The PDK used here is ASAP7 with modified .lib files: the timing, capacitance and power values were changed, while the .lef, .gds and wire RC files are unchanged. All results below are for the modified .lib, and differ from what the original PDK gives.

**src/rtl/vga_pkg.sv**
```systemverilog
// Shared VGA timing constants and the frame-buffer arbiter state type.
// vga_controller uses the same active-area and sync-polarity values.
package vga_pkg;

    localparam int VGA_H_ACTIVE = 640;
    localparam int VGA_V_ACTIVE = 480;

    // Both syncs are active-low.
    localparam logic HS_ACTIVE = 1'b0;
    localparam logic VS_ACTIVE = 1'b0;

    typedef enum logic [1:0] {
        WAIT_FRAME = 2'd0,
        RUN        = 2'd1,
        DONE       = 2'd2
    } fb_state_t;

endpackage

```
**src/rtl/vga_pixel_fifo.sv**
```systemverilog
// Small synchronous pixel FIFO with level output and flush.
// Flush beats push; a push at full is accepted only alongside a pop.
module vga_pixel_fifo #(
    parameter int DEPTH = 16,
    parameter int WIDTH = 12,
    localparam int PTR_W = $clog2(DEPTH),
    localparam int LVL_W = PTR_W + 1
) (
    input  logic             pixel_clk,
    input  logic             rst,
    input  logic             flush,
    input  logic             push,
    input  logic [WIDTH-1:0] push_data,
    input  logic             pop,
    output logic [WIDTH-1:0] head,
    output logic [LVL_W-1:0] level
);

    logic [WIDTH-1:0] mem_reg [DEPTH];
    logic [PTR_W-1:0] wr_ptr_reg;
    logic [PTR_W-1:0] rd_ptr_reg;
    logic [LVL_W-1:0] level_reg;
    logic             full;
    logic             empty;
    logic             do_push;
    logic             do_pop;

    assign full    = (level_reg == LVL_W'(DEPTH));
    assign empty   = (level_reg == '0);
    assign do_pop  = pop && !empty && !flush;
    assign do_push = push && !flush && (!full || do_pop);

    always_ff @(posedge pixel_clk or negedge rst) begin
        if (!rst) begin
            wr_ptr_reg <= '0;
            rd_ptr_reg <= '0;
            level_reg  <= '0;
        end else if (flush) begin
            wr_ptr_reg <= '0;
            rd_ptr_reg <= '0;
            level_reg  <= '0;
        end else begin
            if (do_push) begin
                wr_ptr_reg <= wr_ptr_reg + 1'b1;
            end
            if (do_pop) begin
                rd_ptr_reg <= rd_ptr_reg + 1'b1;
            end
            case ({do_push, do_pop})
                2'b10:   level_reg <= level_reg + 1'b1;
                2'b01:   level_reg <= level_reg - 1'b1;
                default: level_reg <= level_reg;
            endcase
        end
    end

    // Storage carries no reset; the head read at full sees the old word
    // even when the same slot is written on this edge.
    always_ff @(posedge pixel_clk) begin
        if (do_push) begin
            mem_reg[wr_ptr_reg] <= push_data;
        end
    end

    assign head  = mem_reg[rd_ptr_reg];
    assign level = level_reg;

endmodule

```
**src/rtl/vga_fb_arbiter.sv**
```systemverilog
// Shares one single-port frame-buffer RAM between raster-order scanout prefetch
// and a host writer; the host is held off whenever the prefetch margin runs low.
module vga_fb_arbiter #(
    parameter int DATA_W     = 12,
    parameter int ADDR_W     = 19,
    parameter int H_ACTIVE   = vga_pkg::VGA_H_ACTIVE,
    parameter int V_ACTIVE   = vga_pkg::VGA_V_ACTIVE,
    parameter int FIFO_DEPTH = 16,
    parameter int LOW_WM     = 4
) (
    input  logic              pixel_clk,
    input  logic              rst,
    input  logic              VGA_VS,
    input  logic              data_en,
    input  logic              wr_valid,
    output logic              wr_ready,
    input  logic [ADDR_W-1:0] wr_addr,
    input  logic [DATA_W-1:0] wr_data,
    output logic              mem_en,
    output logic              mem_we,
    output logic [ADDR_W-1:0] mem_addr,
    output logic [DATA_W-1:0] mem_wdata,
    input  logic [DATA_W-1:0] mem_rdata,
    output logic [DATA_W-1:0] pix_data,
    output logic              underflow
);

    import vga_pkg::*;

    localparam int LVL_W = $clog2(FIFO_DEPTH) + 1;
    localparam int OCC_W = LVL_W + 1;
    localparam logic [ADDR_W-1:0] LAST_ADDR = ADDR_W'(H_ACTIVE * V_ACTIVE - 1);

    fb_state_t         state_reg;
    fb_state_t         state_next;
    logic              vs_reg;
    logic [ADDR_W-1:0] rd_addr_reg;
    logic              inflight_reg;
    logic [DATA_W-1:0] pix_data_reg;
    logic              underflow_reg;

    logic [DATA_W-1:0] fifo_head;
    logic [LVL_W-1:0]  fifo_level;
    logic              fifo_empty;
    logic              fifo_push;
    logic              frame_start;
    logic [OCC_W-1:0]  occ;
    logic              urgent;
    logic              host_grant;
    logic              rd_grant;

    // Registered VS starts out "active" so only a genuinely observed falling
    // edge after reset can open a frame.
    assign frame_start = (vs_reg != VS_ACTIVE) && (VGA_VS == VS_ACTIVE);

    assign occ        = OCC_W'(fifo_level) + OCC_W'(inflight_reg);
    assign fifo_empty = (fifo_level == '0);
    assign urgent     = (state_reg == RUN) && (int'(occ) < LOW_WM);
    assign wr_ready   = rst && !urgent;
    assign host_grant = wr_valid && wr_ready;
    // No read in the frame-start cycle: it would fetch a stale address.
    assign rd_grant   = !host_grant && (state_reg == RUN) &&
                        (int'(occ) < FIFO_DEPTH) && !frame_start;
    assign fifo_push  = inflight_reg && !frame_start;

    always_comb begin
        mem_en    = 1'b0;
        mem_we    = 1'b0;
        mem_addr  = '0;
        mem_wdata = '0;
        if (host_grant) begin
            mem_en    = 1'b1;
            mem_we    = 1'b1;
            mem_addr  = wr_addr;
            mem_wdata = wr_data;
        end else if (rd_grant) begin
            mem_en    = 1'b1;
            mem_addr  = rd_addr_reg;
        end
    end

    always_comb begin
        state_next = state_reg;
        if (frame_start) begin
            state_next = RUN;
        end else if ((state_reg == RUN) && rd_grant && (rd_addr_reg == LAST_ADDR)) begin
            state_next = DONE;
        end
    end

    always_ff @(posedge pixel_clk or negedge rst) begin
        if (!rst) begin
            state_reg    <= WAIT_FRAME;
            vs_reg       <= VS_ACTIVE;
            rd_addr_reg  <= '0;
            inflight_reg <= 1'b0;
        end else begin
            state_reg    <= state_next;
            vs_reg       <= VGA_VS;
            inflight_reg <= rd_grant;
            if (frame_start) begin
                rd_addr_reg <= '0;
            end else if (rd_grant) begin
                rd_addr_reg <= rd_addr_reg + 1'b1;
            end
        end
    end

    vga_pixel_fifo #(
        .DEPTH (FIFO_DEPTH),
        .WIDTH (DATA_W)
    ) u_fifo (
        .pixel_clk (pixel_clk),
        .rst       (rst),
        .flush     (frame_start),
        .push      (fifo_push),
        .push_data (mem_rdata),
        .pop       (data_en),
        .head      (fifo_head),
        .level     (fifo_level)
    );

    // Starvation only counts once a frame is under way; before the first VS
    // edge after reset the output is simply black.
    always_ff @(posedge pixel_clk or negedge rst) begin
        if (!rst) begin
            pix_data_reg  <= '0;
            underflow_reg <= 1'b0;
        end else begin
            pix_data_reg <= '0;
            if (data_en && !fifo_empty) begin
                pix_data_reg <= fifo_head;
            end
            if (frame_start) begin
                underflow_reg <= 1'b0;
            end else if (data_en && fifo_empty && (state_reg != WAIT_FRAME)) begin
                underflow_reg <= 1'b1;
            end
        end
    end

    assign pix_data  = pix_data_reg;
    assign underflow = underflow_reg;

endmodule

```
**config.mk**
```make
export PLATFORM = asap7
export DESIGN_NAME = vga_fb_arbiter
export DESIGN_NICKNAME = d
export VERILOG_FILES = /design/src/rtl/vga_pkg.sv /design/src/rtl/vga_pixel_fifo.sv /design/src/rtl/vga_fb_arbiter.sv
export SDC_FILE = /design/constraint.sdc
export NUM_CORES = 1
export LEC_CHECK = 0
export ABC_AREA = 1
export BC_NLDM_LIB_FILES = /design/modified/asap7sc7p5t_AO_RVT_FF_nldm_211120.lib /design/modified/asap7sc7p5t_INVBUF_RVT_FF_nldm_220122.lib /design/modified/asap7sc7p5t_OA_RVT_FF_nldm_211120.lib /design/modified/asap7sc7p5t_SIMPLE_RVT_FF_nldm_211120.lib /design/modified/asap7sc7p5t_SEQ_RVT_FF_nldm_220123.lib
export BUFFER_PORTS_ARGS = -buffer_cell BUFx2_ASAP7_75t_R
export CAP_MARGIN = 20
export CORE_UTILIZATION = 41
export CORNER = BC
export DETAILED_ROUTE_END_ITERATION = 6
export SLEW_MARGIN = 20
export SYNTH_ARGS = -nofsm -noshare
export SYNTH_HDL_FRONTEND = slang
export SYNTH_SLANG_ARGS = --single-unit
```
**constraint.sdc**
```tcl
# times in ps, capacitances in fF
create_clock -name pixel_clk -period 650 [get_ports pixel_clk]
set_clock_uncertainty 15 [all_clocks]
set_input_delay 65 -clock pixel_clk [delete_from_list [all_inputs] [get_ports pixel_clk]]
set_output_delay 65 -clock pixel_clk [all_outputs]
set_load 1 [all_outputs]
```
**asap7_excerpts/config.mk**
```make
# From asap7/config.mk (excerpt)
# A value set with ?= is a default, which the design's own settings replace.
export DONT_USE_CELLS          = *x1p*_ASAP7* *xp*_ASAP7*
export DONT_USE_CELLS          += SDF* ICG*
export MIN_ROUTING_LAYER       ?= M2
export MIN_CLK_ROUTING_LAYER   ?= M4
export MAX_ROUTING_LAYER       ?= M7
```
**asap7_excerpts/tech.lef**
```lef
# From asap7/lef/asap7_tech_1x_201209.lef (excerpt)
LAYER M2
  TYPE ROUTING ;
  DIRECTION HORIZONTAL ;
  WIDTH 0.018 ;
  PITCH 0.045 0.036 ;
END M2
LAYER M3
  TYPE ROUTING ;
  DIRECTION VERTICAL ;
  PITCH 0.036 ;
  WIDTH 0.018 ;
END M3
LAYER M4
  TYPE ROUTING ;
  DIRECTION HORIZONTAL ;
  PITCH 0.048 ;
  WIDTH 0.024 ;
END M4
LAYER M5
  TYPE ROUTING ;
  DIRECTION VERTICAL ;
  PITCH 0.048 ;
  WIDTH 0.024 ;
END M5
LAYER M6
  TYPE ROUTING ;
  DIRECTION HORIZONTAL ;
  PITCH 0.064 ;
  WIDTH 0.032 ;
END M6
LAYER M7
  TYPE ROUTING ;
  DIRECTION VERTICAL ;
  PITCH 0.064 ;
  WIDTH 0.032 ;
  TYPE ROUTING ;
  DIRECTION VERTICAL ;
END M7
# From asap7/lef/asap7sc7p5t_28_R_1x_220121a.lef (excerpt)
SITE asap7sc7p5t
  CLASS CORE ;
  SIZE 0.054 BY 0.270 ;
END asap7sc7p5t
```
**asap7_excerpts/setRC.tcl**
```tcl
# From asap7/setRC.tcl (excerpt)
# Resistance in kohm and capacitance in fF, per um of wire. Final timing uses extracted values instead.
set_layer_rc -layer M2 -resistance 4.62311E-02 -capacitance 1.84542E-01
set_layer_rc -layer M3 -resistance 3.63251E-02 -capacitance 1.53955E-01
set_layer_rc -layer M4 -resistance 2.03083E-02 -capacitance 1.89434E-01
set_layer_rc -layer M5 -resistance 1.93005E-02 -capacitance 1.71593E-01
set_layer_rc -layer M6 -resistance 1.18619E-02 -capacitance 1.76146E-01
set_layer_rc -layer M7 -resistance 1.25311E-02 -capacitance 1.47030E-01
set_wire_rc -signal -resistance 3.23151E-02 -capacitance 1.73323E-01
set_wire_rc -clock -resistance 5.13971E-02 -capacitance 1.44549E-01
```
**asap7_excerpts/modified/cells.lib**
```liberty
/* modified .lib (not the original values) */
/* Excerpt of the modified library that the flow read. It holds, for a selection of cell families,
   the type with the most total area after synthesis of run 1. Some cells of the worst setup path
   after synthesis of run 1 are included. Delay tables are given for some arcs of that path, cut to
   the rows and columns near its slews and loads. Where several tables fit an arc's edges, the
   slowest sets its delay; tables that set no delay on this path are left out. The other tables are
   samples, cut to their first index points. All files have the units and conditions of the first.
   Other cells, attributes and tables are omitted. */
/* /design/modified/asap7sc7p5t_AO_RVT_FF_nldm_211120.lib (modified) */
library (asap7sc7p5t_AO_RVT_FF_nldm_211120) {
  delay_model : table_lookup;
  capacitive_load_unit (1,ff);
  leakage_power_unit : "1pW";
  time_unit : "1ps";
  voltage_unit : "1V";
  nom_voltage : 0.77;
  lu_table_template (delay_template_7x7_x1) {
    variable_1 : input_net_transition;
    variable_2 : total_output_net_capacitance;
  }
  power_lut_template (power_template_7x7_x1) {
    variable_1 : input_transition_time;
    variable_2 : total_output_net_capacitance;
  }
  cell (AOI21x1_ASAP7_75t_R) {
    area : 0.11664;
    leakage_power () {
      value : 78.3688;
    }
    pin (Y) {
      direction : output;
      function : "(!A1 * !B) + (!A2 * !B)";
      timing () {
        related_pin : "A1";
        timing_sense : negative_unate;
        timing_type : combinational;
        cell_rise (delay_template_7x7_x1) {
          index_1 ("5, 10");
          index_2 ("0.36, 0.72, 1.44");
          values ( \
            "4.95356, 5.81363, 7.45236", \
            "5.73393, 6.69007, 8.35719" \
          );
        }
      }
      internal_power () {
        related_pin : "B";
        when : "(!A1 * !A2)";
        rise_power (power_template_7x7_x1) {
          index_1 ("5, 10, 20");
          index_2 ("0.36, 0.72");
          values ( \
            "0.250096, 0.253778", \
            "0.245887, 0.24793", \
            "0.249156, 0.249887" \
          );
        }
      }
    }
    pin (A1) {
      direction : input;
      capacitance : 1.05382;
      rise_capacitance : 1.03979;
      fall_capacitance : 1.05382;
    }
    pin (A2) {
      direction : input;
      capacitance : 0.926304;
      rise_capacitance : 0.925514;
      fall_capacitance : 0.926304;
    }
    pin (B) {
      direction : input;
      capacitance : 1.05538;
      rise_capacitance : 1.05538;
      fall_capacitance : 1.05326;
    }
  }
}
/* /design/modified/asap7sc7p5t_INVBUF_RVT_FF_nldm_220122.lib (modified) */
library (asap7sc7p5t_INVBUF_RVT_FF_nldm_211120) {
  lu_table_template (delay_template_7x7_x1) {
    variable_1 : input_net_transition;
    variable_2 : total_output_net_capacitance;
  }
  cell (BUFx2_ASAP7_75t_R) {
    area : 0.0729;
    leakage_power () {
      value : 137.426;
    }
    pin (Y) {
      direction : output;
      function : "A";
      timing () {
        related_pin : "A";
        timing_sense : positive_unate;
        timing_type : combinational;
        cell_rise (delay_template_7x7_x1) {
          index_1 ("5, 10, 20");
          index_2 ("1.44, 2.88, 5.76");
          values ( \
            "10.7797, 12.7225, 16.1674", \
            "12.075, 14.0128, 17.4598", \
            "14.3705, 16.2962, 19.7345" \
          );
        }
      }
    }
    pin (A) {
      direction : input;
      capacitance : 0.634746;
      rise_capacitance : 0.634746;
      fall_capacitance : 0.634377;
    }
  }
  cell (INVx1_ASAP7_75t_R) {
    area : 0.04374;
    leakage_power () {
      value : 36.204;
    }
    pin (Y) {
      direction : output;
      function : "!A";
      timing () {
        related_pin : "A";
        timing_sense : negative_unate;
        timing_type : combinational;
        cell_rise (delay_template_7x7_x1) {
          index_1 ("20, 40, 80");
          index_2 ("1.44, 2.88");
          values ( \
            "8.89704, 12.3772", \
            "11.8474, 16.5093", \
            "16.0085, 22.223" \
          );
        }
      }
    }
    pin (A) {
      direction : input;
      capacitance : 0.731576;
      rise_capacitance : 0.731535;
      fall_capacitance : 0.731576;
    }
  }
}
/* /design/modified/asap7sc7p5t_OA_RVT_FF_nldm_211120.lib (modified) */
library (asap7sc7p5t_OA_RVT_FF_nldm_211120) {
  lu_table_template (delay_template_7x7_x1) {
    variable_1 : input_net_transition;
    variable_2 : total_output_net_capacitance;
  }
  cell (OA21x2_ASAP7_75t_R) {
    area : 0.10206;
    leakage_power () {
      value : 208.372;
    }
    pin (Y) {
      direction : output;
      function : "(A1 * B) + (A2 * B)";
    }
    pin (A1) {
      direction : input;
      capacitance : 0.507053;
      rise_capacitance : 0.500298;
      fall_capacitance : 0.507053;
    }
    pin (A2) {
      direction : input;
      capacitance : 0.531762;
      rise_capacitance : 0.531762;
      fall_capacitance : 0.531705;
    }
    pin (B) {
      direction : input;
      capacitance : 0.521783;
      rise_capacitance : 0.521783;
      fall_capacitance : 0.515987;
    }
  }
  cell (OAI22x1_ASAP7_75t_R) {
    area : 0.1458;
    pin (Y) {
      direction : output;
      function : "(!A1 * !A2) + (!B1 * !B2)";
      timing () {
        related_pin : "A2";
        timing_sense : negative_unate;
        timing_type : combinational;
        when : "(!A1 * B1 * !B2)";
        cell_rise (delay_template_7x7_x1) {
          index_1 ("5, 10, 20");
          index_2 ("0.72, 1.44");
          values ( \
            "6.04685, 7.69975", \
            "7.27365, 8.88978", \
            "9.10216, 11.1817" \
          );
        }
      }
    }
    pin (A1) {
      direction : input;
      capacitance : 0.982065;
      rise_capacitance : 0.968658;
      fall_capacitance : 0.982065;
    }
    pin (A2) {
      direction : input;
      capacitance : 1.09486;
      rise_capacitance : 1.09486;
      fall_capacitance : 1.09407;
    }
    pin (B1) {
      direction : input;
      capacitance : 0.9056;
      rise_capacitance : 0.904468;
      fall_capacitance : 0.9056;
    }
    pin (B2) {
      direction : input;
      capacitance : 1.02439;
      rise_capacitance : 1.02439;
      fall_capacitance : 1.0109;
    }
  }
}
/* /design/modified/asap7sc7p5t_SIMPLE_RVT_FF_nldm_211120.lib (modified) */
library (asap7sc7p5t_SIMPLE_RVT_FF_nldm_250407) {
  lu_table_template (delay_template_7x7) {
    variable_1 : input_net_transition;
    variable_2 : total_output_net_capacitance;
  }
  power_lut_template (power_template_7x7) {
    variable_1 : input_transition_time;
    variable_2 : total_output_net_capacitance;
  }
  cell (AND2x2_ASAP7_75t_R) {
    area : 0.08748;
    cell_leakage_power : 171.812;
    leakage_power () {
      value : 171.812;
    }
    pin (Y) {
      direction : output;
      function : "(A * B)";
      timing () {
        related_pin : "A";
        timing_sense : positive_unate;
        timing_type : combinational;
        cell_rise (delay_template_7x7) {
          index_1 ("5, 10");
          index_2 ("1.44, 2.88");
          values ( \
            "19.4975, 22.8361", \
            "20.7989, 24.1343" \
          );
        }
      }
    }
    pin (A) {
      direction : input;
      capacitance : 0.565527;
      rise_capacitance : 0.565527;
      fall_capacitance : 0.554236;
    }
    pin (B) {
      direction : input;
      capacitance : 0.577011;
      rise_capacitance : 0.576139;
      fall_capacitance : 0.577011;
    }
  }
  cell (FAx1_ASAP7_75t_R) {
    area : 0.20412;
    cell_leakage_power : 239.959;
    leakage_power () {
      value : 239.959;
    }
    pin (CON) {
      direction : output;
      function : "(!A * !B) + (!A * !CI) + (!B * !CI)";
      timing () {
        related_pin : "CI";
        timing_sense : negative_unate;
        timing_type : combinational;
        when : "(A * !B)";
        cell_fall (delay_template_7x7) {
          index_1 ("10, 20, 40");
          index_2 ("1.44, 2.88");
          values ( \
            "15.0374, 20.8356", \
            "17.9507, 23.7647", \
            "22.7206, 29.5543" \
          );
        }
      }
    }
    pin (SN) {
      direction : output;
      function : "(A * B * !CI) + (A * !B * CI) + (!A * B * CI) + (!A * !B * !CI)";
    }
    pin (A) {
      direction : input;
      capacitance : 2.18631;
      rise_capacitance : 2.18631;
      fall_capacitance : 2.1843;
    }
    pin (B) {
      direction : input;
      capacitance : 2.39892;
      rise_capacitance : 2.39542;
      fall_capacitance : 2.39892;
    }
    pin (CI) {
      direction : input;
      capacitance : 1.76688;
      rise_capacitance : 1.76447;
      fall_capacitance : 1.76688;
    }
  }
  cell (NAND2x1_ASAP7_75t_R) {
    area : 0.08748;
    pin (Y) {
      direction : output;
      function : "(!A) + (!B)";
      timing () {
        related_pin : "B";
        timing_sense : negative_unate;
        timing_type : combinational;
        cell_rise (delay_template_7x7) {
          index_1 ("5, 10, 20");
          index_2 ("0.72, 1.44");
          values ( \
            "5.79354, 7.73024", \
            "7.2576, 9.22224", \
            "9.34297, 11.9412" \
          );
        }
      }
    }
    pin (A) {
      direction : input;
      capacitance : 1.00345;
      rise_capacitance : 1.00345;
      fall_capacitance : 0.972138;
    }
    pin (B) {
      direction : input;
      capacitance : 1.00491;
      rise_capacitance : 1.00341;
      fall_capacitance : 1.00491;
    }
  }
  cell (NAND2x2_ASAP7_75t_R) {
    area : 0.1458;
    cell_leakage_power : 191.322;
    leakage_power () {
      value : 191.322;
    }
    pin (Y) {
      direction : output;
      function : "(!A) + (!B)";
    }
    pin (A) {
      direction : input;
      capacitance : 1.95215;
      rise_capacitance : 1.95215;
      fall_capacitance : 1.89366;
    }
    pin (B) {
      direction : input;
      capacitance : 2.06624;
      rise_capacitance : 2.06269;
      fall_capacitance : 2.06624;
    }
  }
  cell (NOR2x1_ASAP7_75t_R) {
    area : 0.08748;
    cell_leakage_power : 49.5427;
    leakage_power () {
      value : 49.5427;
    }
    pin (Y) {
      direction : output;
      function : "(!A * !B)";
      internal_power () {
        related_pin : "B";
        rise_power (power_template_7x7) {
          index_1 ("5, 10, 20");
          index_2 ("0.72, 1.44");
          values ( \
            "0.623571, 0.637982", \
            "0.607549, 0.6195", \
            "0.604718, 0.610782" \
          );
        }
      }
    }
    pin (A) {
      direction : input;
      capacitance : 0.871552;
      rise_capacitance : 0.8422;
      fall_capacitance : 0.871552;
    }
    pin (B) {
      direction : input;
      capacitance : 0.883352;
      rise_capacitance : 0.883352;
      fall_capacitance : 0.881784;
    }
  }
  cell (NOR2x2_ASAP7_75t_R) {
    area : 0.1458;
    pin (Y) {
      direction : output;
      function : "(!A * !B)";
      timing () {
        related_pin : "B";
        timing_sense : negative_unate;
        timing_type : combinational;
        cell_rise (delay_template_7x7) {
          index_1 ("5, 10");
          index_2 ("2.88, 5.76, 11.52");
          values ( \
            "6.13283, 9.0269, 14.7092", \
            "7.28043, 10.1871, 15.8883" \
          );
        }
      }
    }
    pin (A) {
      direction : input;
      capacitance : 1.68665;
      rise_capacitance : 1.63102;
      fall_capacitance : 1.68665;
    }
    pin (B) {
      direction : input;
      capacitance : 1.78126;
      rise_capacitance : 1.78126;
      fall_capacitance : 1.77789;
    }
  }
  cell (OR2x2_ASAP7_75t_R) {
    area : 0.08748;
    cell_leakage_power : 143.111;
    leakage_power () {
      value : 143.111;
    }
    pin (Y) {
      direction : output;
      function : "(A) + (B)";
      timing () {
        related_pin : "A";
        timing_sense : positive_unate;
        timing_type : combinational;
        cell_rise (delay_template_7x7) {
          index_1 ("5, 10");
          index_2 ("1.44, 2.88, 5.76");
          values ( \
            "10.7128, 12.4793, 15.5933", \
            "11.8833, 13.6452, 16.7651" \
          );
        }
      }
    }
    pin (A) {
      direction : input;
      capacitance : 0.442072;
      rise_capacitance : 0.432363;
      fall_capacitance : 0.442072;
    }
    pin (B) {
      direction : input;
      capacitance : 0.440472;
      rise_capacitance : 0.440472;
      fall_capacitance : 0.440033;
    }
  }
  cell (TIEHIx1_ASAP7_75t_R) {
    area : 0.04374;
    cell_leakage_power : 1.78158;
    leakage_power () {
      value : 1.78158;
    }
    pin (H) {
      direction : output;
      function : "1";
    }
  }
  cell (XNOR2x2_ASAP7_75t_R) {
    area : 0.16038;
    pin (Y) {
      direction : output;
      function : "(A * B) + (!A * !B)";
      timing () {
        related_pin : "B";
        timing_sense : negative_unate;
        timing_type : combinational;
        when : "!A";
        cell_fall (delay_template_7x7) {
          index_1 ("10, 20, 40, 80");
          index_2 ("1.44, 2.88");
          values ( \
            "19.0625, 20.9788", \
            "20.4761, 22.3934", \
            "22.4318, 24.3315", \
            "25.1695, 27.0548" \
          );
        }
      }
    }
    pin (A) {
      direction : input;
      capacitance : 1.19046;
      rise_capacitance : 1.18341;
      fall_capacitance : 1.19046;
    }
    pin (B) {
      direction : input;
      capacitance : 1.11577;
      rise_capacitance : 1.11577;
      fall_capacitance : 1.01004;
    }
  }
  cell (XOR2x2_ASAP7_75t_R) {
    area : 0.16038;
    cell_leakage_power : 216.076;
    leakage_power () {
      value : 216.076;
    }
    pin (Y) {
      direction : output;
      function : "(A * !B) + (!A * B)";
    }
    pin (A) {
      direction : input;
      capacitance : 1.09541;
      rise_capacitance : 1.01059;
      fall_capacitance : 1.09541;
    }
    pin (B) {
      direction : input;
      capacitance : 1.18991;
      rise_capacitance : 1.18991;
      fall_capacitance : 1.18272;
    }
  }
}
/* /design/modified/asap7sc7p5t_SEQ_RVT_FF_nldm_220123.lib (modified) */
library (asap7sc7p5t_SEQ_RVT_FF_nldm_220123) {
  lu_table_template (delay_template_7x7) {
    variable_1 : input_net_transition;
    variable_2 : total_output_net_capacitance;
  }
  power_lut_template (passive_power_template_7x1) {
    variable_1 : input_transition_time;
  }
  cell (DFFHQNx1_ASAP7_75t_R) {
    area : 0.2916;
    leakage_power () {
      value : 153.712;
    }
    pin (QN) {
      direction : output;
      function : "IQN";
      timing () {
        related_pin : "CLK";
        timing_sense : non_unate;
        timing_type : rising_edge;
        cell_rise (delay_template_7x7) {
          index_1 ("5, 10");
          index_2 ("0.72, 1.44, 2.88");
          values ( \
            "27.0039, 29.669, 34.0263", \
            "28.2622, 30.8954, 35.2578" \
          );
        }
      }
    }
    pin (CLK) {
      direction : input;
      capacitance : 0.396728;
      rise_capacitance : 0.393261;
      fall_capacitance : 0.396728;
      internal_power () {
        when : "(!D * !QN)";
        fall_power (passive_power_template_7x1) {
          index_1 ("5, 10");
          values ( \
            "0.912422, 0.905057" \
          );
        }
      }
    }
    pin (D) {
      direction : input;
      capacitance : 0.472226;
      rise_capacitance : 0.472226;
      fall_capacitance : 0.470635;
    }
    ff (IQN,IQNN) {
      clocked_on : "CLK";
      next_state : "!D";
    }
  }
}
```
(results with the modified .lib)
== After elaboration in Yosys (flattened, before gate mapping) ==
Memories as Yosys holds them, arrays and structs flattened.
Cells that the tools add are included.

* Flip-flop bits (word level): 49
* Bits in writable memories: 192
* Input bits: 48
* Output and inout port bits: 47
* Logic and storage cells: 75
* Memories kept: 1

{| class="wikitable"
|+ Memories
! memory !! depth !! width !! read ports !! clocked after memory_dff !! wr ports !! line !! source
|-
| u_fifo.mem_reg || 16 || 12 || 1 || 0 || 1 || vga_pixel_fifo.sv:19 || <nowiki>logic [WIDTH-1:0] mem_reg [DEPTH];</nowiki>
|}

* Add/subtract/negate cells: 6
* $lt $le $gt $ge: 2
* Equal/unequal tests: 5
* Mux-type cells: 21
* Bitwise gates (word level): 1
* Reduce and logical (&&, ||, !) cells: 30

{| class="wikitable"
|+ Operator list
! operator !! count
|-
| 19-bit 2-to-1 mux || 4
|-
| 12-bit 2-to-1 mux || 2
|-
| 19-bit by 1-bit adder with 19-bit output (second input constant) || 1
|-
| 19-bit == test (second input constant) || 1
|-
| 1-bit logical AND || 16
|-
| 4-bit 2-to-1 mux || 4
|-
| 2-bit nonzero test || 6
|-
| 5-bit case mux with 2 select lines || 1
|-
| 4-bit by 1-bit adder with 4-bit output (second input constant) || 2
|-
| 1-bit 2-to-1 mux || 7
|-
| 5-bit by 1-bit adder with 6-bit output || 1
|-
| 6-bit by 3-bit less-than comparator with 1-bit output (second input constant) || 1
|-
| 6-bit by 5-bit less-than comparator with 1-bit output (second input constant) || 1
|-
| 5-bit by 1-bit adder with 5-bit output (second input constant) || 1
|-
| 5-bit == test (second input constant) || 1
|-
| 1-bit zero test || 5
|-
| 5-bit zero test || 1
|-
| 5-bit 2-to-1 mux || 1
|-
| 5-bit by 1-bit subtractor with 5-bit output (second input constant) || 1
|-
| 2-bit by 1-bit == test with 1-bit output (second input constant) || 2
|-
| 2-bit 2-to-1 mux || 2
|-
| 3-bit nonzero test || 1
|-
| 2-bit == test (second input constant) || 1
|-
| 1-bit logical OR || 1
|-
| 1-bit NOT || 1
|}

== Longest topological paths before layout ==
Gate-level depths: netlist of run 1.

* Word-level depth: 14
* Depth in mapped cells: 11
* Mapped depth without buffers: 11

== Hierarchy ==
From an unflattened synthesis of run 1, not the netlist that was laid out.

* Cells, all modules: 1,672
* Area total of the unflattened synthesis: 211.833 um^2

{| class="wikitable"
|+ By module, submodules not included
! module !! times used !! cells an instance !! area each (um^2) !! sequential area each (um^2)
|-
| vga_pixel_fifo || 1 || 1,400 || 175.485 || 60.915
|-
| vga_fb_arbiter || 1 || 272 || 36.348 || 13.647
|}

== Worst setup path after synthesis of run 1 ==
OpenSTA, ideal clock, no wires.

* Kind: input to register
* From: input VGA_VS
* To: register u_fifo.level_reg[3], in the netlist u_fifo.level[3]
* Library setup time: 12.2 ps
* Data arrival time: 216.4 ps
* Required time: 622.8 ps
* Setup slack: 406.4 ps
* Stages on the path: 10
* Buffers on the path: 0
* Cells stage by stage: NOR2x2 > INVx1 > NAND2x1 > NOR3x1 > INVx1 > FAx1 > FAx1 > XNOR2x2 > XOR2x2 > OAI22x1

* Longest elaborated chain between the ends: 9
* Elaborated cells between the ends (all ways): 13
* Those cells by class: eq/ne (2); mux (2); bitwise (1); reduce/logical (8)

{| class="wikitable"
|+ RTL lines
! item !! line !! source
|-
| start, declared || vga_fb_arbiter.sv:13 || <nowiki>input logic VGA_VS,</nowiki>
|-
| 1-bit NOT (*) || vga_fb_arbiter.sv:54 || <nowiki>assign frame_start = (vs_reg != VS_ACTIVE) && (VGA_VS == VS_ACTIVE);</nowiki>
|-
| 1-bit logical AND (*) || vga_fb_arbiter.sv:54 ||
|-
| 1-bit zero test || vga_pixel_fifo.sv:30, vga_pixel_fifo.sv:31, vga_fb_arbiter.sv:64 ||
|-
| 1-bit logical AND, on equally long branches || vga_fb_arbiter.sv:64, vga_pixel_fifo.sv:30 ||
|-
| 1-bit logical AND / 1-bit logical OR (equally long branches) || vga_pixel_fifo.sv:31 || <nowiki>assign do_push = push && !flush && (!full || do_pop);</nowiki>
|-
| 1-bit logical AND || vga_pixel_fifo.sv:31 ||
|-
| 2-bit by 1-bit == test with 1-bit output / 2-bit == test (equally long branches) || vga_pixel_fifo.sv:49 || <nowiki>case ({do_push, do_pop})</nowiki>
|-
| 5-bit case mux with 2 select lines || vga_pixel_fifo.sv:49 ||
|-
| 5-bit 2-to-1 mux || vga_pixel_fifo.sv:38 || <nowiki>end else if (flush) begin</nowiki>
|-
| end signal, assigned || vga_pixel_fifo.sv:50 || <nowiki>2'b10: level_reg <= level_reg + 1'b1;</nowiki>
|-
| end signal, assigned || vga_pixel_fifo.sv:51 || <nowiki>2'b01: level_reg <= level_reg - 1'b1;</nowiki>
|-
| end signal, assigned || vga_pixel_fifo.sv:52 || <nowiki>default: level_reg <= level_reg;</nowiki>
|-
| end, declared || vga_pixel_fifo.sv:22 || <nowiki>logic [LVL_W-1:0] level_reg;</nowiki>
|}

Every way passes the cells marked *; elsewhere a longest branch is shown, timed or not.
A chain may end at the register's enable or synchronous reset.

== Final worst setup path of run 1 ==
* From: register u_fifo.level_reg[3], in the netlist u_fifo.level[3]
* To: output mem_wdata[6]

* Longest elaborated chain between the ends: 7

{| class="wikitable"
|+ RTL lines
! item !! line !! source
|-
| 5-bit by 1-bit adder with 6-bit output || vga_fb_arbiter.sv:56 || <nowiki>assign occ = OCC_W'(fifo_level) + OCC_W'(inflight_reg);</nowiki>
|-
| 6-bit by 3-bit less-than comparator with 1-bit output || vga_fb_arbiter.sv:58 || <nowiki>assign urgent = (state_reg == RUN) && (int'(occ) < LOW_WM);</nowiki>
|-
| 1-bit logical AND || vga_fb_arbiter.sv:58 ||
|-
| 1-bit zero test || vga_fb_arbiter.sv:59 || <nowiki>assign wr_ready = rst && !urgent;</nowiki>
|-
| 1-bit logical AND || vga_fb_arbiter.sv:59 ||
|-
| 1-bit logical AND || vga_fb_arbiter.sv:60 || <nowiki>assign host_grant = wr_valid && wr_ready;</nowiki>
|-
| 12-bit 2-to-1 mux || vga_fb_arbiter.sv:71 || <nowiki>if (host_grant) begin</nowiki>
|-
| end, declared || vga_fb_arbiter.sv:22 || <nowiki>output logic [DATA_W-1:0] mem_wdata,</nowiki>
|}

No other way between the ends.

== Cells and area after synthesis of run 1, for the excerpt's cell types ==
{| class="wikitable"
|+ Instances and area
! cell !! count !! area (um^2)
|-
| DFFHQNx1 || 192 || 55.987
|-
| AOI21x1 || 246 || 28.693
|-
| NOR2x1 || 242 || 21.170
|-
| OA21x2 || 72 || 7.348
|-
| INVx1 || 136 || 5.949
|-
| BUFx2 || 65 || 4.738
|-
| NOR2x2 || 22 || 3.208
|-
| NAND2x2 || 19 || 2.770
|-
| NAND2x1 || 23 || 2.012
|-
| AND2x2 || 15 || 1.312
|-
| XOR2x2 || 8 || 1.283
|-
| OAI22x1 || 3 || 0.437
|-
| FAx1 || 2 || 0.408
|-
| XNOR2x2 || 2 || 0.321
|-
| OR2x2 || 2 || 0.175
|-
| TIEHIx1 || 1 || 0.044
|-
| types not in the excerpt (18) || 291 || 46.087
|-
| total || 1,341 || 181.944
|}

== Slew, load and delay along the worst setup path after synthesis of run 1 ==
OpenSTA, ideal clock, no wires.

* Kind: input to register
* Arrival at the input port: 65.0 ps

{| class="wikitable"
|+ Arcs
! cell !! arc !! edge in and out !! input transition (ps) !! output load (fF) !! arc delay (ps)
|-
| NOR2x2 || B->Y || fall->rise || 0.0 || 6.70 || 8.8
|-
| INVx1 || A->Y || rise->fall || 18.1 || 3.67 || 12.1
|-
| NAND2x1 || B->Y || fall->rise || 16.4 || 1.04 || 9.7
|-
| NOR3x1 || C->Y || rise->fall || 14.1 || 7.13 || 21.2
|-
| INVx1 || A->Y || fall->rise || 33.4 || 2.30 || 13.4
|-
| FAx1 || CI->CON || rise->fall || 16.7 || 2.50 || 21.3
|-
| FAx1 || CI->CON || fall->rise || 37.2 || 1.12 || 24.1
|-
| XNOR2x2 || B->Y || rise->fall || 34.0 || 1.18 || 21.5
|-
| XOR2x2 || B->Y || fall->fall || 6.1 || 1.09 || 13.6
|-
| OAI22x1 || A2->Y || fall->rise || 6.1 || 0.47 || 5.8
|}

* Data arrival time: 216.4 ps
* Required time: 622.8 ps
* Setup slack: 406.4 ps

(results with the modified .lib)
==> out/qor.csv, run 1 <==
metric,value,unit
status,"complete, no violations",
Slew @ Worst Pin,148,ps
share of layout cells above drive strength 1,21.0,%
top post-synthesis cells by area,"DFFHQNx1, AOI21x1, NOR2x1",
Area Overhead vs Synth,6.63,%
DRC Markers,0,
Final #Nets,1467,
Critical Path Fanout Max,34,
simple-gate share of the synthesized area,18.3,%
Vert. Die Dim,23.1,µm
CP Class,register to output pin,
path depth of the worst reg2reg path,9,
synthesis-stage register bit count,241,
crit start category,register,
cts repair resizes,0,
Async SR Flop Fraction,20.3,%
synth cell count leaders,"AOI21x1, NOR2x1, DFFHQNx1, INVx1, AO21x1",
Hold WS,8.28,ps
reg2reg end,pix_data[5],
Yosys cell types,34,
first-pass GRT wire length,5840,µm
Root Driver,BUFx4,
Std-Cell Rows,77,
clock sink count,241,
yosys warns,1,
clk buf depth,3,
Clock Latency Late Sink,64,ps
vias in the first global route,10500,
total gr overflow,0,
1st-iter DRT viols,254,
Critical path origin,u_fifo.level[3],
Synth Instances,1341,
Tot GR Track Use,8.51,%
power per cell area,13000,nW/µm²
dpl hpwl,2460,µm
"Hold Violations, Final",0,
drt via density,7.26,
predominant post-synthesis flop cell,DFFHQNx1,
Compound-Gate Fraction of Synth Area,31.3,%
number of diodes,0,
Die Span X,23.1,µm
synthesized cell area,182,µm²
syn_area_per_cell,0.136,µm²
die area,532,µm²
Final Max Tran Viols,0,
final-report setup violation count,0,
TNS Setup,0,ps
WP data required,570,ps
Port Buffers,94,
r2r startpoint,u_fifo.rd_ptr_reg[0],
top-count cell post-synth,AOI21x1,
Lkg Pwr,126,nW
drt wl/cell,2.35,µm
largest net degree at the start of global routing,69,
Achievable Freq,2940,MHz
max reg flops,192,
GPL Wtd Cong,0.542,
Worst EP arrival,260,ps
Clock Pin Slew Worst Setup and Hold Paths,10,ps
Core Box Area,437,µm²
xor/xnor cell area share of the yosys netlist,0.881,%
Detailed Route WL,3740,µm
minimum clock period,340,ps
maximum VDD drop,3370,µV
H-tree Lvls,1,
placed insts,1542,
largest family of logic cells by synthesized area,compound AO/OA/AOI/OAI gates,
drt first pass iters,4,
clock buffer count from CTS,25,
Reg2Reg Setup Slack,321,ps
Max Cap Viol,0,
CTS tree,built,
Synth top area share,30.8,%
Antenna Nets Post-Route,0,
Hold Crit Class,input port to async pin,
RSZ-0062 raised after global routing,no,
Via Count,11500,
cell type with the largest total area after synthesis,DFFHQNx1,
Starting Density,41.7,%
sequential fraction of the synthesis area,41.0,%
CP endpoint kind,output pin,
fin crit share,52.3,%
adder-cell share of the synthesized area,0.224,%
io pins,95,
Post-Layout Cell Count,1590,
Slew headroom,53.7,%
how the worst max path moves through the flow:
stage,end
4_1_cts,mem_wdata[4]
6_report,mem_wdata[6]
3_5_place_dp,mem_addr[14]
2_1_floorplan,u_fifo.level[3]
5_1_grt,mem_wdata[9]
3_3_place_gp,mem_addr[14]
per-stage QoR:
stage	worst slack, ps	instance area [µm²]	utilization [%]	power, mW
3_5_place_dp	324	187	42.9	2.13
4_1_cts	311	194	44.4	2.53
2_1_floorplan	406	184	-	1.99
5_1_grt	297	194	44.4	2.61
6_report	310	194	44.4	2.51
3_3_place_gp	329	187	42.7	2.13
layer usage:
layer	vias up	wire length, µm	GRT usage (%)
M4	98	269	1.73
M6	0	0	0
M2	6471	1650	22.3
M5	0	108	1.70
M1	4504	-	-
M3	476	1700	15.9
M7	-	0	0
layout by cell type, fill, tap and decap left out, types with 2 or more instances in the layout:
cell type    instances
NOR2x2              22
NAND3x1              2
AO221x1             17
OR2x2                2
TIEHIx1             49
OA21x2              72
AOI22x1              2
DFFHQNx1           192
BUFx3                2
AO22x2              10
BUFx5                7
NAND2x2             19
AOI21x1            246
INVx1              135
BUFx12               4
OAI21x1             40
NOR3x1              13
OAI22x1              3
DFFASRHQNx1         49
BUFx8               22
BUFx4                3
NAND2x1             23
AO21x1              91
XNOR2x2              2
FAx1                 2
BUFx4f               4
BUFx2              103
AND2x2              15
AO22x1              26
NOR2x1             242
XOR2x2               8
repair_timing:
action | in CTS | in global routing
setup buffers | 0 | 0
hold buffers | 2 | 0
hold endpoints to repair | 1 | 0
worst max-delay path: stages, from the launching register on:
cell         delay, ps
DFFASRHQNx1         45
NAND2x2             14
INVx1               11
OAI21x1              8
OAI21x1             10
NOR2x1              38
AND2x2              45
BUFx2               13
power breakdown:
group          switching [mW]  internal (mW)  total (mW)
logic                   0.537          0.390       0.927
registers               0.124           1.05        1.18
clock network           0.178          0.231       0.410
total                   0.839           1.68        2.51
cell type report:
| class | instances | area (µm²) |
|---|---|---|
| sequential | 241 | 74.6 |
| fill | 2206 | 243 |
| tie | 49 | 2.14 |
| tap | 154 | 4.49 |
| timing repair buffer | 102 | 8.08 |
| inverter | 137 | 6.04 |
| clock buffer | 44 | 6.18 |
| multi-input combinational | 861 | 92.3 |
| clock inverter | 2 | 0.219 |
kinds of logic (layout without fill, tap and decap cells):
family,count (synthesis),count (layout)
buf+inv,238,285
fa+ha+maj,2,2
other cells,1,49
flops,241,241
compound gates,509,509
simple gates,340,340
xor+xnor,10,10
Note: power is estimated with default switching activity, not from simulation.
==> run 2, diff against run 1 <==
Clock period 650 ps to 332 ps, I/O delays scaled along.
(results with the modified .lib)
==> run 2 against run 1 <==
Compared with the run above:
- final cell count grew 3.9%
- flip-flop and latch count unchanged
- register-to-register slack worse by 240 ps
- via count up 1.8%
- sequential power up 96%
- cell area rose by 2.1%
- global-route usage rose by 0.22 points
- sequential share of layout area fell by 0.79 points
- clock power grew 96%
- die area unchanged
==> out/qor.csv, run 2 (synthesis gave the netlist of run 1 again) <==
metric,value,unit,change
status,"complete, no violations",,
Clock Latency Late Sink,62,ps,-2 ps
Achievable Freq,3360,MHz,
die area,532,µm²,unchanged
M3 routed WL,1810,µm,+5.9%
Multi-input gate area,92.3,µm²,unchanged
Die Span X,23.1,µm,unchanged
vias in the first global route,10800,,+3.2%
maximum VDD drop,8780,µV,+160%
final-report setup violation count,0,,unchanged
Vert. Die Dim,23.1,µm,unchanged
1st-iter DRT viols,152,,-40%
RSZ-0062 raised after global routing,no,,
Std-Cell Rows,77,,unchanged
crit start category,register,,
CP endpoint kind,output pin,,
Tot GR Track Use,8.73,%,+0.22 points
largest net degree at the start of global routing,67,,-2.9%
critical path's largest stage delay,53,ps,+8 ps
Max Cap Viol,0,,unchanged
CP top delay family,simple AND/OR/NAND/NOR gates,,
WHS Endpoint,u_fifo.mem_reg[15][3],,
drt wl/cell,2.32,µm,-1.1%
io pins,95,,unchanged
slowest cell on the critical path,DFFASRHQNx1,,
drt via density,7.12,,-2.0%
path depth of the worst reg2reg path,8,,-1
Via Count,11800,,+1.8%
Core Box Area,437,µm²,unchanged
"Hold Violations, Final",0,,unchanged
Lkg Pwr,129,nW,+2.4%
r2r startpoint,u_fifo.level[0],,
Hold WS,4.35,ps,-3.93 ps
WP buf/inv,2,,unchanged
CP Class,register to output pin,,
Post CTS Setup Buffer Count,0,,unchanged
Reg2Reg Setup Slack,86,ps,-236 ps
fin crit share,89.7,%,
Reg area,74.6,µm²,unchanged
Clock Pin Slew Worst Setup and Hold Paths,10,ps,about the same
Worst EP arrival,250,ps,-10 ps
number of diodes,0,,unchanged
Slew @ Worst Pin,134,ps,-14.2 ps
reg2reg end,u_fifo.mem_reg[3][8],,
Root Driver,BUFx4,,
GPL Wtd Cong,0.562,,+3.7%
DRC Markers,0,,unchanged
TNS Setup,0,ps,unchanged
clock sink count,241,,unchanged
Final Util,45.4,%,+0.93 points
Port Buffers,94,,unchanged
Hold Crit Class,input port to register,,
max reg flops,192,,unchanged
drt first pass iters,4,,unchanged
Final #Nets,1529,,+4.2%
WL M2,1680,µm,+1.9%
Slew headroom,58.2,%,+4.4 points
power per cell area,24900,nW/µm²,+92%
CTS tree,built,,
most frequent cells in the layout,"AOI21x1, NOR2x1, DFFHQNx1",,
Antenna Nets Post-Route,0,,unchanged
Critical Path Fanout Max,34,,unchanged
dpl hpwl,2430,µm,-0.94%
hold path start,mem_rdata[3],,
"commonest non-fill, non-tap cell in the layout",AOI21x1,,
total gr overflow,0,,unchanged
Detailed Route WL,3840,µm,+2.7%
clk buf depth,3,,unchanged
minimum clock period,298,ps,
first-pass GRT wire length,5940,µm,+1.7%
Area Overhead vs Synth,8.86,%,
Starting Density,41.7,%,unchanged
M4 Routed Length,257,µm,-4.5%
hold depth,5,,
H-tree Lvls,1,,unchanged
Final Max Tran Viols,0,,unchanged
fillers,2246,,+1.8%
WP data required,284,ps,-286 ps
clock buffer count from CTS,25,,unchanged
"Cell Chain, Critical Path",NOR2x1 -> INVx1 -> OAI21x1 -> OAI21x1 -> NOR2x1 -> AND2x2 -> BUFx2,,
share of layout cells above drive strength 1,24.2,%,+3.3 points
-- run 2: changes by cell type in the layout (fill, tap and decap cells not counted), sizes merged --
cell / change
BUF: +62
-- run 2: layer usage --
metal  GRT usage (%)  part of all wire (%)
M2              22.3                    44
M6                 0                     0
M4              1.50                   6.7
M7                 0                     0
M3              17.2                    47
M5              1.48                   2.4
-- run 2: through the flow --
step	worst slack, ps	std cells	cell area (µm²)	total power [mW]
floorplan	109	1389	184	3.90
global placement	93.1	1544	187	4.14
detailed placement	92.1	1544	187	4.16
CTS	31.9	1651	198	4.96
global route	17.7	1652	198	5.11
finish	34.3	1652	198	4.93
-- run 2: timing repair --
action                                 CTS  global route
endpoints found under the hold margin  264             1
gates resized for setup                  0             0
hold buffers                            61             1
-- run 2: how the worst max path moves through the flow --
stage                    start         endpoint  cells after the start
6_report       u_fifo.level[0]     mem_wdata[7]                      7
5_1_grt        u_fifo.level[3]     mem_addr[17]                      8
4_1_cts        u_fifo.level[3]     mem_wdata[7]                      7
3_5_place_dp            VGA_VS  u_fifo.level[3]                     11
3_3_place_gp            VGA_VS  u_fifo.level[3]                     11
2_1_floorplan  u_fifo.level[0]  u_fifo.level[3]                      9
-- run 2: power breakdown --
part	leakage, nW	total [mW]	switching (mW)	internal [mW]
Combinational	88.3	1.82	1.06	0.755
Sequential	32.3	2.31	0.250	2.06
Clock	8.39	0.803	0.343	0.459
-- run 2: final cells by class --
cell class,instances,area share (%)
sequential,241,37.6
tap,154,2.27
clock buffer,44,3.16
inverter,137,3.05
multi-input combinational,861,46.6
tie,49,1.08
timing repair buffer,164,6.12
clock inverter,2,0.0810
-- run 2: worst reg2reg max path, stage by stage, from the launching register on --
cell and delay (ps):
DFFASRHQNx1 53, NAND2x2 14, NOR2x2 7, AOI21x1 19
NAND2x2 18, INVx3 17, NAND2x2 62, NOR2x1 23
AOI21x1 8
==> run 3, diff against run 2 <==
Settings changed: ABC_AREA 1 to unset, RECOVER_POWER set to 25.
(results with the modified .lib)
==> run 3 against run 2 <==
Compared with the run above:
- setup slack lost 2.7 ps
- largest power group unchanged
- count of clock-buffer cells in the layout shrank 2
- sequential power grew 11%
- sequential share of layout area grew 2.1 points
- cell area shrank 5.4%
- worst hold slack gained 0.33 ps
==> out/qor.csv, run 3 <==
metric,value,unit,change
Hold WS,4.68,ps,+0.329 ps
fin crit share,90.5,%,+0.82 points
Final Util,44.4,%,-0.97 points
vias in the first global route,10800,,-0.12%
WP buf/inv,2,,unchanged
Comb pwr share,38.2,%,+1.4 points
Clock Pin Slew Worst Setup and Hold Paths,10,ps,about the same
final-report setup violation count,0,,unchanged
TNS Setup,0,ps,unchanged
Final Max Tran Viols,0,,unchanged
Synth top area share,32.2,%,+1.4 points
P_int,3.83,mW,+17%
"commonest non-fill, non-tap cell in the layout",DFFHQNx1,,
placed insts,1537,,-0.45%
"Cell Chain, Critical Path",OR3x1 -> INVx1 -> OA21x2 -> AND2x2 -> AO32x1 -> BUFx2,,
io pins,95,,unchanged
first-pass GRT wire length,5680,µm,-4.4%
Yosys cell types,39,,+15%
critical path's largest stage delay,53,ps,about the same
hold path start,data_en,,
WP data required,284,ps,about the same
Slew @ Worst Pin,209,ps,+75.1 ps
Clock power frac,14.4,%,-1.9 points
Synth Instances,1371,,+2.2%
Detailed Route WL,3710,µm,-3.3%
dpl hpwl,2190,µm,-10%
Starting Density,41.2,%,-0.43 points
crit start category,register,,
H-tree Lvls,1,,unchanged
Port Buffers,94,,unchanged
DRC Markers,0,,unchanged
Hold Crit Class,input port to register,,
largest net degree at the start of global routing,133,,+99%
predominant post-synthesis flop cell,DFFHQNx1,,
CP top delay family,simple AND/OR/NAND/NOR gates,,
1st-iter DRT viols,249,,+64%
Achievable Freq,3330,MHz,-0.91%
Slew headroom,34.7,%,-23 points
RSZ-0062 raised after global routing,no,,
top-count cell post-synth,DFFHQNx1,,
clock sink count,241,,unchanged
Critical Path Fanout Max,18,,-47%
Final #Nets,1508,,-1.4%
Die Span X,22.6,µm,-2.0%
Vert. Die Dim,22.6,µm,-2.0%
CP endpoint kind,output pin,,
total gr overflow,0,,unchanged
CTS tree,built,,
synthesized cell area,174,µm²,-4.3%
Area Overhead vs Synth,7.64,%,
cell type with the largest total area after synthesis,DFFHQNx1,,
clock buffer count from CTS,25,,unchanged
status,"complete, no violations",,
CP Class,register to output pin,,
synth cell count leaders,"DFFHQNx1, AO21x1, NOR2x1, NAND2x1, INVx1",,
Antenna Nets Post-Route,0,,unchanged
drt via density,7.36,,+3.4%
minimum clock period,300,ps,+2.73 ps
drt first pass iters,4,,unchanged
synthesis-stage register bit count,241,,unchanged
top post-synthesis cells by area,"DFFHQNx1, DFFASRHQNx1, AO21x1",,
clk buf depth,3,,unchanged
Critical path origin,inflight_reg,,
sequential power share,47.4,%,+0.5 points
Net Sw Frac,29.3,%,-4.3 points
Std-Cell Rows,76,,-1.3%
most frequent cells in the layout,"DFFHQNx1, AO21x1, BUFx2",,
Core Box Area,422,µm²,-3.3%
share of layout cells above drive strength 1,29.1,%,+4.8 points
Via Count,12000,,+1.9%
Root Driver,BUFx4,,
Post-Layout Cell Count,1628,,-1.5%
Tot Pwr,5.41,mW,+9.8%
r2r startpoint,u_fifo.level[4],,
Clock Latency Late Sink,62,ps,about the same
slowest cell on the critical path,DFFASRHQNx1,,
drt wl/cell,2.28,µm,-1.8%
number of diodes,0,,unchanged
GPL Wtd Cong,0.550,,-2.1%
Lkg Pwr,140,nW,+8.9%
die area,511,µm²,-4.0%
syn_area_per_cell,0.127,µm²,-6.4%
Tot GR Track Use,8.58,%,-0.15 points
Post CTS Setup Buffer Count,0,,unchanged
max reg flops,192,,unchanged
Max Cap Viol,0,,unchanged
sw power,1.58,mW,-4.2%
sequential fraction of the synthesis area,42.8,%,+1.9 points
maximum VDD drop,8690,µV,-1.0%
yosys warns,1,,unchanged
Worst EP arrival,252,ps,+3 ps
"Hold Violations, Final",0,,unchanged
Async SR Flop Fraction,20.3,%,unchanged
power per cell area,28900,nW/µm²,+16%
[run 3: cell count changes in the layout (fill, tap and decap cells not counted), sizes merged, moves of 20 or more]
cell   change
AO21      +80
AO22      -36
OR3       +46
NOR2     -121
AO32      +27
AOI21    -241
OA211     +85
NAND2     +93
AND2      +21
OR2       +20
AND3      +41
[run 3: worst paths after layout]
kind | to | slack (ps) | depth (start not counted)
max in group asynchronous | pix_data[6] | 272 | 5
worst min-delay path | underflow | 5 | 4
min in group asynchronous | u_fifo.level[2] | 10 | 5
worst max-delay path | mem_addr[3] | 32 | 6
worst max register to register | u_fifo.level[3] | 35 | 9
worst min register to register | state_reg[0] | 17 | 1
[run 3: cells by family after synthesis]
| group | after synthesis | share of synthesized area [%] |
|---|---|---|
| buffers and inverters | 270 | 9.33 |
| adder cells (fa/ha/maj) | 2 | 0.235 |
| XOR/XNOR | 7 | 0.645 |
| AO/OA/AOI/OAI | 392 | 23.2 |
| flip-flops | 241 | 42.8 |
| AND/OR/NAND/NOR | 458 | 23.7 |
| other | 1 | 0.0251 |
[run 3: routing by layer]
layer,up-vias,track usage (%),wire length (µm)
M7,-,0,0
M6,0,0,0
M5,0,1.44,87
M4,82,1.45,226
M3,501,18.2,1840
M2,6701,20.4,1550
M1,4696,-,-
[run 3: area by class of cell]
cell class,count,area (µm²)
Fill cell,2211,235
Multi-Input combinational cell,859,83.2
Sequential cell,241,74.6
Timing Repair Buffer,147,10.9
Clock buffer,42,5.92
Inverter,135,5.92
Tap cell,152,4.43
Tie cell,49,2.14
Clock inverter,3,0.262
[run 3: what timing repair did]
item                                   CTS  global route
endpoints found under the hold margin  238             1
gates resized for setup                  0             0
hold buffers                            45             1
[run 3: power by group through the flow]
stage	combinational [mW]	clock (mW)	sequential, mW
2_1_floorplan	1.91	0	2.57
3_3_place_gp	2.03	0	2.60
3_5_place_dp	2.04	0	2.60
4_1_cts	2.06	0.790	2.57
5_1_grt	2.17	0.825	2.59
6_report	2.07	0.778	2.57
[run 3: through the flow]
stage	area, µm²	setup WS [ps]
2_1_floorplan	176	45.6
6_report	187	31.5
4_1_cts	187	29.9
3_5_place_dp	178	38.8
5_1_grt	187	21.0
3_3_place_gp	178	42.1
[run 3: tightest hold or removal path, delay by kind of cell]
kind,cells,cell delay (ps)
buffers and inverters,2,23
AOI/OAI and AO/OA,2,34
